File: config.mk
export PLATFORM = asap7
export DESIGN_NAME = sensor_stream_gen
export DESIGN_NICKNAME = d
export VERILOG_FILES = /design/src/rtl/sensor_if_pkg.sv /design/src/rtl/sensor_pattern_src.sv /design/src/rtl/sensor_stream_gen.sv
export SDC_FILE = /design/constraint.sdc
export NUM_CORES = 1
export LEC_CHECK = 0
export BUFFER_PORTS_ARGS = -buffer_cell BUFx2_ASAP7_75t_R
export CAP_MARGIN = 20
export CORE_MARGIN = 1.5
export CORE_UTILIZATION = 45
export CORNER = WC
export CTS_CLUSTER_DIAMETER = 50
export DETAILED_ROUTE_END_ITERATION = 16
export REMOVE_ABC_BUFFERS = 1
export SYNTH_ARGS = -nofsm -noshare
export SYNTH_HDL_FRONTEND = slang
export SYNTH_SLANG_ARGS = --single-unit
File: constraint.sdc
# times in ps, capacitances in fF
create_clock -name clk -period 740 [get_ports clk]
set_input_delay 148 -clock clk [delete_from_list [all_inputs] [get_ports clk]]
set_output_delay 148 -clock clk [all_outputs]
set_load 1 [all_outputs]
File: src/rtl/sensor_if_pkg.sv
`default_nettype none
// ============================================================================
// sensor_if_pkg : FSM states, pattern codes and counter widths shared by the
//                 sensor stream generator.   Revision: 1.0
// ============================================================================
package sensor_if_pkg;

  typedef enum logic [2:0] {
    IDLE   = 3'd0,
    VSYNC  = 3'd1,
    VBACK  = 3'd2,
    ACTIVE = 3'd3,
    VFRONT = 3'd4
  } state_t;

  localparam logic [1:0] PAT_XRAMP = 2'd0;
  localparam logic [1:0] PAT_YRAMP = 2'd1;
  localparam logic [1:0] PAT_CHECK = 2'd2;
  localparam logic [1:0] PAT_FCNT  = 2'd3;

  localparam int HCNT_W = 12;
  localparam int VCNT_W = 11;

endpackage
`default_nettype wire

File: src/rtl/sensor_pattern_src.sv
`default_nettype none
// ============================================================================
// sensor_pattern_src : combinational test-pattern pixel generator; the parent
//                      registers the result.   Revision: 1.0
// ============================================================================
module sensor_pattern_src
  import sensor_if_pkg::*;
(
  input  logic [1:0] pattern,
  input  logic [7:0] h_cnt,
  input  logic [7:0] y_cnt,
  input  logic [7:0] frame_cnt,
  output logic [7:0] pixel
);

  always_comb begin
    pixel = 8'h00;
    case (pattern)
      PAT_XRAMP: pixel = h_cnt;
      PAT_YRAMP: pixel = y_cnt;
      PAT_CHECK: pixel = (h_cnt[3] ^ y_cnt[3]) ? 8'hFF : 8'h00;
      PAT_FCNT:  pixel = frame_cnt;
      default:   pixel = 8'h00;
    endcase
  end

endmodule
`default_nettype wire

File: src/rtl/sensor_stream_gen.sv
`default_nettype none
// ============================================================================
// sensor_stream_gen : CMOS-sensor style vsync/href/data transmitter with frame
//                     timing and synthetic test patterns.   Revision: 1.0
// ============================================================================
module sensor_stream_gen
  import sensor_if_pkg::*;
#(
  parameter int H_ACTIVE = 640,
  parameter int H_BLANK  = 160,
  parameter int V_SYNC   = 3,
  parameter int V_BACK   = 17,
  parameter int V_ACTIVE = 480,
  parameter int V_FRONT  = 10
) (
  input  logic       clk,
  input  logic       rst_n,
  input  logic       enable,
  input  logic [1:0] pattern_sel,
  output logic       image_out_vsync,
  output logic       image_out_href,
  output logic [7:0] image_out_data,
  output logic       frame_done
);

  localparam int H_TOTAL = H_ACTIVE + H_BLANK;

  localparam logic [HCNT_W-1:0] c_h_last  = HCNT_W'(H_TOTAL - 1);
  localparam logic [HCNT_W-1:0] c_h_act   = HCNT_W'(H_ACTIVE);
  localparam logic [VCNT_W-1:0] c_vs_last = VCNT_W'(V_SYNC - 1);
  localparam logic [VCNT_W-1:0] c_vb_last = VCNT_W'(V_BACK - 1);
  localparam logic [VCNT_W-1:0] c_va_last = VCNT_W'(V_ACTIVE - 1);
  localparam logic [VCNT_W-1:0] c_vf_last = VCNT_W'(V_FRONT - 1);

  // Zero-length back/front porches are bypassed rather than given a state.
  localparam state_t c_after_vsync = (V_BACK == 0) ? ACTIVE : VBACK;
  localparam logic   c_skip_front  = (V_FRONT == 0);

  state_t              r_state;
  state_t              w_state_nxt;
  state_t              w_wrap_state;
  logic [HCNT_W-1:0]   r_h_cnt;
  logic [HCNT_W-1:0]   w_h_nxt;
  logic [VCNT_W-1:0]   r_v_cnt;
  logic [VCNT_W-1:0]   w_v_nxt;
  logic [VCNT_W-1:0]   r_y_cnt;
  logic [VCNT_W-1:0]   w_y_nxt;
  logic [1:0]          r_pat;
  logic [1:0]          w_pat_nxt;
  logic [7:0]          r_frame_cnt;
  logic [7:0]          w_pixel;
  logic                w_line_end;
  logic                w_href;
  logic                w_frame_end;

  assign w_line_end   = (r_h_cnt == c_h_last);
  assign w_wrap_state = enable ? VSYNC : IDLE;

  always_ff @(posedge clk or negedge rst_n) begin
    if (!rst_n) begin
      r_state <= IDLE;
      r_h_cnt <= '0;
      r_v_cnt <= '0;
      r_y_cnt <= '0;
      r_pat   <= PAT_XRAMP;
    end else begin
      r_state <= w_state_nxt;
      r_h_cnt <= w_h_nxt;
      r_v_cnt <= w_v_nxt;
      r_y_cnt <= w_y_nxt;
      r_pat   <= w_pat_nxt;
    end
  end

  // enable is only consulted in IDLE and at the last line of a frame.
  always_comb begin
    w_state_nxt = r_state;
    case (r_state)
      IDLE: begin
        if (enable) w_state_nxt = VSYNC;
      end
      VSYNC: begin
        if (w_line_end && (r_v_cnt == c_vs_last)) w_state_nxt = c_after_vsync;
      end
      VBACK: begin
        if (w_line_end && (r_v_cnt == c_vb_last)) w_state_nxt = ACTIVE;
      end
      ACTIVE: begin
        if (w_line_end && (r_v_cnt == c_va_last))
          w_state_nxt = c_skip_front ? w_wrap_state : VFRONT;
      end
      VFRONT: begin
        if (w_line_end && (r_v_cnt == c_vf_last)) w_state_nxt = w_wrap_state;
      end
      default: w_state_nxt = IDLE;
    endcase
  end

  always_comb begin
    w_h_nxt   = '0;
    w_v_nxt   = r_v_cnt;
    w_y_nxt   = r_y_cnt;
    w_pat_nxt = r_pat;

    if (r_state != IDLE)
      w_h_nxt = w_line_end ? '0 : r_h_cnt + 1'b1;

    if (w_state_nxt != r_state)
      w_v_nxt = '0;
    else if (w_line_end && (r_state != IDLE))
      w_v_nxt = r_v_cnt + 1'b1;

    if (w_state_nxt != ACTIVE)
      w_y_nxt = '0;
    else if ((r_state == ACTIVE) && w_line_end)
      w_y_nxt = r_y_cnt + 1'b1;

    // The pattern is frozen for the whole frame from VSYNC entry on.
    if ((w_state_nxt == VSYNC) && (r_state != VSYNC))
      w_pat_nxt = pattern_sel;
  end

  assign w_href      = (r_state == ACTIVE) && (r_h_cnt < c_h_act);
  // h_cnt == H_ACTIVE on the last line is the cycle right after the last pixel.
  assign w_frame_end = (r_state == ACTIVE) && (r_y_cnt == c_va_last) &&
                       (r_h_cnt == c_h_act);

  sensor_pattern_src u_pattern (
    .pattern   (r_pat),
    .h_cnt     (r_h_cnt[7:0]),
    .y_cnt     (r_y_cnt[7:0]),
    .frame_cnt (r_frame_cnt),
    .pixel     (w_pixel)
  );

  always_ff @(posedge clk or negedge rst_n) begin
    if (!rst_n) begin
      image_out_vsync <= 1'b1;
      image_out_href  <= 1'b0;
      image_out_data  <= 8'h00;
      frame_done      <= 1'b0;
      r_frame_cnt     <= 8'h00;
    end else begin
      image_out_vsync <= (r_state != VSYNC);
      image_out_href  <= w_href;
      image_out_data  <= w_href ? w_pixel : 8'h00;
      frame_done      <= w_frame_end;
      if (w_frame_end) r_frame_cnt <= r_frame_cnt + 8'd1;
    end
  end

endmodule
`default_nettype wire

==> results.cfg, run 1 <==
[floorplanning]
io_pins = 16
coreArea_sq_um = 102.5
fp.dieH_um = 13.32
row_count = 37
start_util_pct = 46.73
die_w_um = 13.32
design.die.area_sq_um = 177.3

[clock_network]
post_cts_resized = 0
cts.sinks = 58
ctsHoldBuffers = 0
cts_htree_levels = 3
cts_inserted_buffers = 9
ctsRootBufferMaster = BUFx2
cts_tree = built
cts_setup_buffers = 0
cts.path.max_buffers = 2
cts.clk_slew.worst_paths_ps = 47
clock_latency_ps = 93

[power_and_ir_drop]
finalPower_uw = 147.6
ir_worst_vdd_v = 0.0009890
leakage_uw = 0.5698
cellPowerDensity_mw_per_mm2 = 2747

[worst_setup_path]
crit_arrival_ps = 722
r2r_setup_slack_ps = 83
worstSetupPathType = flop to flop
cp_max_fo = 12
crit_path_start_kind = flop
crit_required_ps = 805
critPathCaptureType = flop

[routing]
drtPass1Iterations = 4
postRouteAntennaNets = 0
wirelength_um = 836
wl_m4_um = 58
wl_m3_um = 404
avgViaCountPerCell = 6.595
route.detailed.drc = 0
vias = 3047
wire_per_inst_um = 1.810
dr.first_iter.drc_count = 107
wl_m2_um = 358

[sta]
timing.fmax_ghz = 1.522
fin_skew_ps = 10.08
maxSlewHeadroom_pct = 44.12
worst_pin_slew_ps = 178.8
hold_viol_final = 0
fin_crit_ps = 657.1
fin_setup_tns_ps = 0
whs_ps = 74.92
rsz0062_at_grt = false
setup_violations = 0
finalCritPeriodShare_pct = 88.80
final_max_slew_viol_count = 0

[global_routing]
grt_usage_pct = 5.953
grt_pass1_wl_mm = 1.375
grt-ovfl-total = 0
grt_pass1_vias = 2758
grt_max_degree = 39

[logic_synthesis]
ys_seq_elements = 58
netlist_top_cells_count = DFFASRHQNx1, NAND2x1, AND3x1, OR3x1, INVx1
synth_top_area_share_pct = 45.91
synth_most_common_cell = DFFASRHQNx1
synth_area_sq_um = 47.90
yosysSeqAreaShare_pct = 45.91
synth_ff_type = DFFASRHQNx1
synthDistinctLibCells = 34
synthArstFlopShare_pct = 100.0
synthTopCellsByArea = DFFASRHQNx1, XOR2x2, NAND2x1, AND3x1, OR3x1
avgSynthCellArea_sq_um = 0.1516
synth_top_area_cell = DFFASRHQNx1
ys.warnings.count = 1
syn_inst = 316

[placement]
dp_cells = 447
place.gp.congestion = 0.5395
portBuffers = 15
dp_hpwl_um = 618.9

[final_layout]
area_growth_pct = 12.21
stdcell_count = 462
drive_gt1_share_pct = 29.12
nets = 389
antenna_cells = 0

[run_status]
outcome = complete, no violations

[job]
maxCapViolCount = 0

[worst_hold_path]
hp-class = primary input to asynchronous set/reset pin
[per-stage QoR]
step / worst slack (ps) / instance area (sq um) / utilization, %
global route: 68.95 / 53.74 / 52.43
global placement: 101.1 / 52.05 / 50.78
floorplan: 87.28 / 48.35 / -
detailed placement: 92.22 / 52.05 / 50.78
CTS: 82.11 / 53.74 / 52.43
finish: 82.89 / 53.74 / 52.43
[registers in the layout (all words and copies together) (netlist names)]
name,count
frame_done,1
image_out_data,8
image_out_href,1
image_out_vsync,1
r_frame_cnt,8
r_h_cnt,12
r_pat,2
r_state,3
r_v_cnt,11
r_y_cnt,11
[cell type report]
class	instances	area, sq um
clock buffer	15	1.691
timing repair buffer	21	1.545
sequential	58	21.99
fill	559	48.76
inverter	23	1.006
tap	74	2.158
multi-input combinational	213	22.82
tie	58	2.537
[layer usage]
metal	track usage, %	share of wire, %	up-vias
M2	14.68	43	1714
M7	0	0	-
M1	-	-	1169
M4	1.952	6.9	19
M3	11.02	48	145
M6	0	0	0
M5	1.595	1.8	0
[power breakdown]
part	internal (uW)	switching (uW)	total [uW]	leakage, uW
combinational	16.8	18.1	35.3	0.431
clock	30.8	25.3	56.2	0.0288
sequential	49.4	6.65	56.1	0.110
total	97.0	50.0	148	0.570
[cell usage in the layout (no fill, tap or decap), types with 3 or more instances in the layout]
cell type    instances
OA211x2              4
BUFx10               3
NOR2x1               5
OAI21x1             12
AND3x1              25
DFFASRHQNx1         58
OAI22x1              8
OR4x2                4
NAND2x1             26
OR3x1               25
OR5x1                7
BUFx2               30
OR4x1                6
OR2x2                8
AO21x1              10
AND2x2              18
TIEHIx1             58
AND4x1               4
XOR2x2              17
OA21x2              12
AND3x4               5
INVx1               23
[worst max-delay path, stage by stage (launching register included)]
cell and delay, ps:
DFFASRHQNx1 126, OR5x2 106, OR5x1 124, OR5x2 115, OR4x1 73, XOR2x2 57
AND2x4 27
[path summary, 6_finish.rpt]
| check | startpoint | to | cells past startpoint |
|---|---|---|---|
| worst max-delay path | r_h_cnt[2]$_DFF_PN0_ | r_v_cnt[10]$_DFFE_PN0P_ | 6 |
| worst min-delay path | rst_n | r_y_cnt[6]$_DFFE_PN0P_ | 1 |
| worst max register to register | r_h_cnt[2]$_DFF_PN0_ | r_v_cnt[10]$_DFFE_PN0P_ | 6 |
| worst min register to register | r_frame_cnt[7]$_DFFE_PN0P_ | r_frame_cnt[7]$_DFFE_PN0P_ | 1 |
| max in group asynchronous | rst_n | r_v_cnt[8]$_DFFE_PN0P_ | 2 |
| min in group clk | r_frame_cnt[7]$_DFFE_PN0P_ | r_frame_cnt[7]$_DFFE_PN0P_ | 1 |
[logic make-up (layout without fill, tap and decap cells)]
family          after synthesis  after routing  synth area share [%]
other cells                   1             58               0.09132
xor+xnor                     19             19                 6.362
compound gates               50             50                 11.75
buf+inv                      44             59                 6.362
simple gates                144            144                 29.53
flops                        58             58                 45.91
Power figures use the tool's default switching activity.
==> run 2: changes to the inputs <==
Settings changed: CELL_PAD_IN_SITES_DETAIL_PLACEMENT set to 0, CELL_PAD_IN_SITES_GLOBAL_PLACEMENT set to 1, PLACE_DENSITY_LB_ADDON set to 0.1.
==> results.cfg, run 2 (synthesis results as in run 1) <==
[run_status]
outcome = complete, no violations

[final_layout]
drive_gt1_share_pct = 28.94
regMostFlops = r_h_cnt
area_growth_pct = 11.57
top_regs = r_h_cnt x12, r_v_cnt x11, r_y_cnt x11
stdcell_count = 461
antenna_cells = 0
nets = 388
most-common-layout-cells = DFFASRHQNx1, TIEHIx1, BUFx2
largest_register_ffs = 12

[sta]
maxSlewHeadroom_pct = 44.30
fin_crit_ps = 671.0
rsz0062_at_grt = false
timing.fmax_ghz = 1.490
worst_pin_slew_ps = 178.2
hold_viol_final = 0
fin_skew_ps = 8.545
setup_violations = 0
fin_setup_tns_ps = 0
whs_ps = 68.54
finalCritPeriodShare_pct = 90.68
final_max_slew_viol_count = 0

[worst_setup_path]
cp_max_fo = 13
cpPeakStageDelay_ps = 132
reg2regPathDepth = 6
worstSetupPathType = flop to flop
cpMostUsedCell = OR5x2
crit_required_ps = 803
crit_arrival_ps = 734
cp_cell_sequence = OR5x2 > OR5x1 > OR5x2 > OR4x1 > XOR2x2 > AND2x4
crit_slowest_cell = OR5x1
crit_path_start_kind = flop
critPathCaptureType = flop

[routing]
postRouteAntennaNets = 0
avgViaCountPerCell = 6.579
wirelength_um = 832
drtPass1Iterations = 4
dr.first_iter.drc_count = 82
route.detailed.drc = 0
wire_per_inst_um = 1.805
vias = 3033

[placement]
dp_hpwl_um = 620.7
dp_cells = 446
place.gp.congestion = 0.5110
portBuffers = 15

[floorplanning]
die_w_um = 13.32
io_pins = 16
coreArea_sq_um = 102.5
design.die.area_sq_um = 177.3
fp.dieH_um = 13.32
start_util_pct = 46.73
row_count = 37

[clock_network]
clock_latency_ps = 92
post_cts_resized = 0
cts.path.max_buffers = 2
ctsHoldBuffers = 0
cts.sinks = 58
ctsRootBufferMaster = BUFx2
cts_htree_levels = 3
cts_setup_buffers = 0
cts.clk_slew.worst_paths_ps = 46
cts_inserted_buffers = 9
cts_tree = built

[global_routing]
grt_usage_pct = 6.010
grt_pass1_vias = 2744
grt-ovfl-total = 0
grt_max_degree = 35
grt_pass1_wl_mm = 1.378

[power_and_ir_drop]
leakage_uw = 0.5627
ir_worst_vdd_v = 0.0009947
finalPower_uw = 141.2
cellPowerDensity_mw_per_mm2 = 2643

[worst_hold_path]
hp-class = primary input to asynchronous set/reset pin

[job]
maxCapViolCount = 0
## run 2: changes by cell type in the layout (fill, tap and decap cells not counted)
cell    delta
BUFx8      -1
BUFx10     -1
INVx3      +1
## run 2: critical path, delay by kind of cell (launching register included)
kind	cells	cell delay, ps
AND/OR/NAND/NOR	5	455
flip-flops	1	128
XOR/XNOR	1	56
## run 2: cell type report
cell class | instances | area [sq um]
flip-flops and latches | 58 | 21.99
repair buffers | 20 | 1.473
multi-input cells | 213 | 22.82
tie cells | 58 | 2.537
fillers | 553 | 49.06
inverters | 23 | 1.006
well taps | 74 | 2.158
clock buffers | 14 | 1.385
clock inverters | 1 | 0.07290
## run 2: final timing paths
check	start	slack, ps	to
min in group clk	r_frame_cnt[4]$_DFFE_PN0P_	113	r_frame_cnt[4]$_DFFE_PN0P_
max in group asynchronous	rst_n	503	r_h_cnt[8]$_DFF_PN0_
hold / removal	rst_n	69	r_y_cnt[8]$_DFFE_PN0P_
setup reg to reg	r_h_cnt[2]$_DFF_PN0_	69	r_v_cnt[10]$_DFFE_PN0P_
hold reg to reg	r_frame_cnt[4]$_DFFE_PN0P_	113	r_frame_cnt[4]$_DFFE_PN0P_
setup / recovery	r_h_cnt[2]$_DFF_PN0_	69	r_v_cnt[10]$_DFFE_PN0P_
## run 2: where the power goes
group / internal (uW) / switching (uW)
clock: 24.3 / 25.3
sequential: 49.4 / 6.77
combinational: 16.8 / 18.0
total: 90.5 / 50.1
## run 2: per-stage QoR
step	instance area [sq um]	utilization, %	worst slack (ps)
finish	53.44	52.13	68.96
global route	53.44	52.13	57.70
CTS	53.44	52.13	73.00
detailed placement	51.98	50.71	82.60
global placement	51.98	50.71	93.56
floorplan	48.35	-	87.28
## run 2: per-layer routing
| metal | wire (um) | vias up | track usage (%) | part of all wire [%] |
|---|---|---|---|---|
| M7 | 0 | - | 0 | 0 |
| M6 | 0 | 0 | 0 | 0 |
| M5 | 13 | 0 | 1.732 | 1.6 |
| M4 | 56 | 14 | 1.841 | 6.7 |
| M3 | 402 | 119 | 11.02 | 48 |
| M2 | 360 | 1733 | 14.94 | 43 |
| M1 | - | 1167 | - | - |
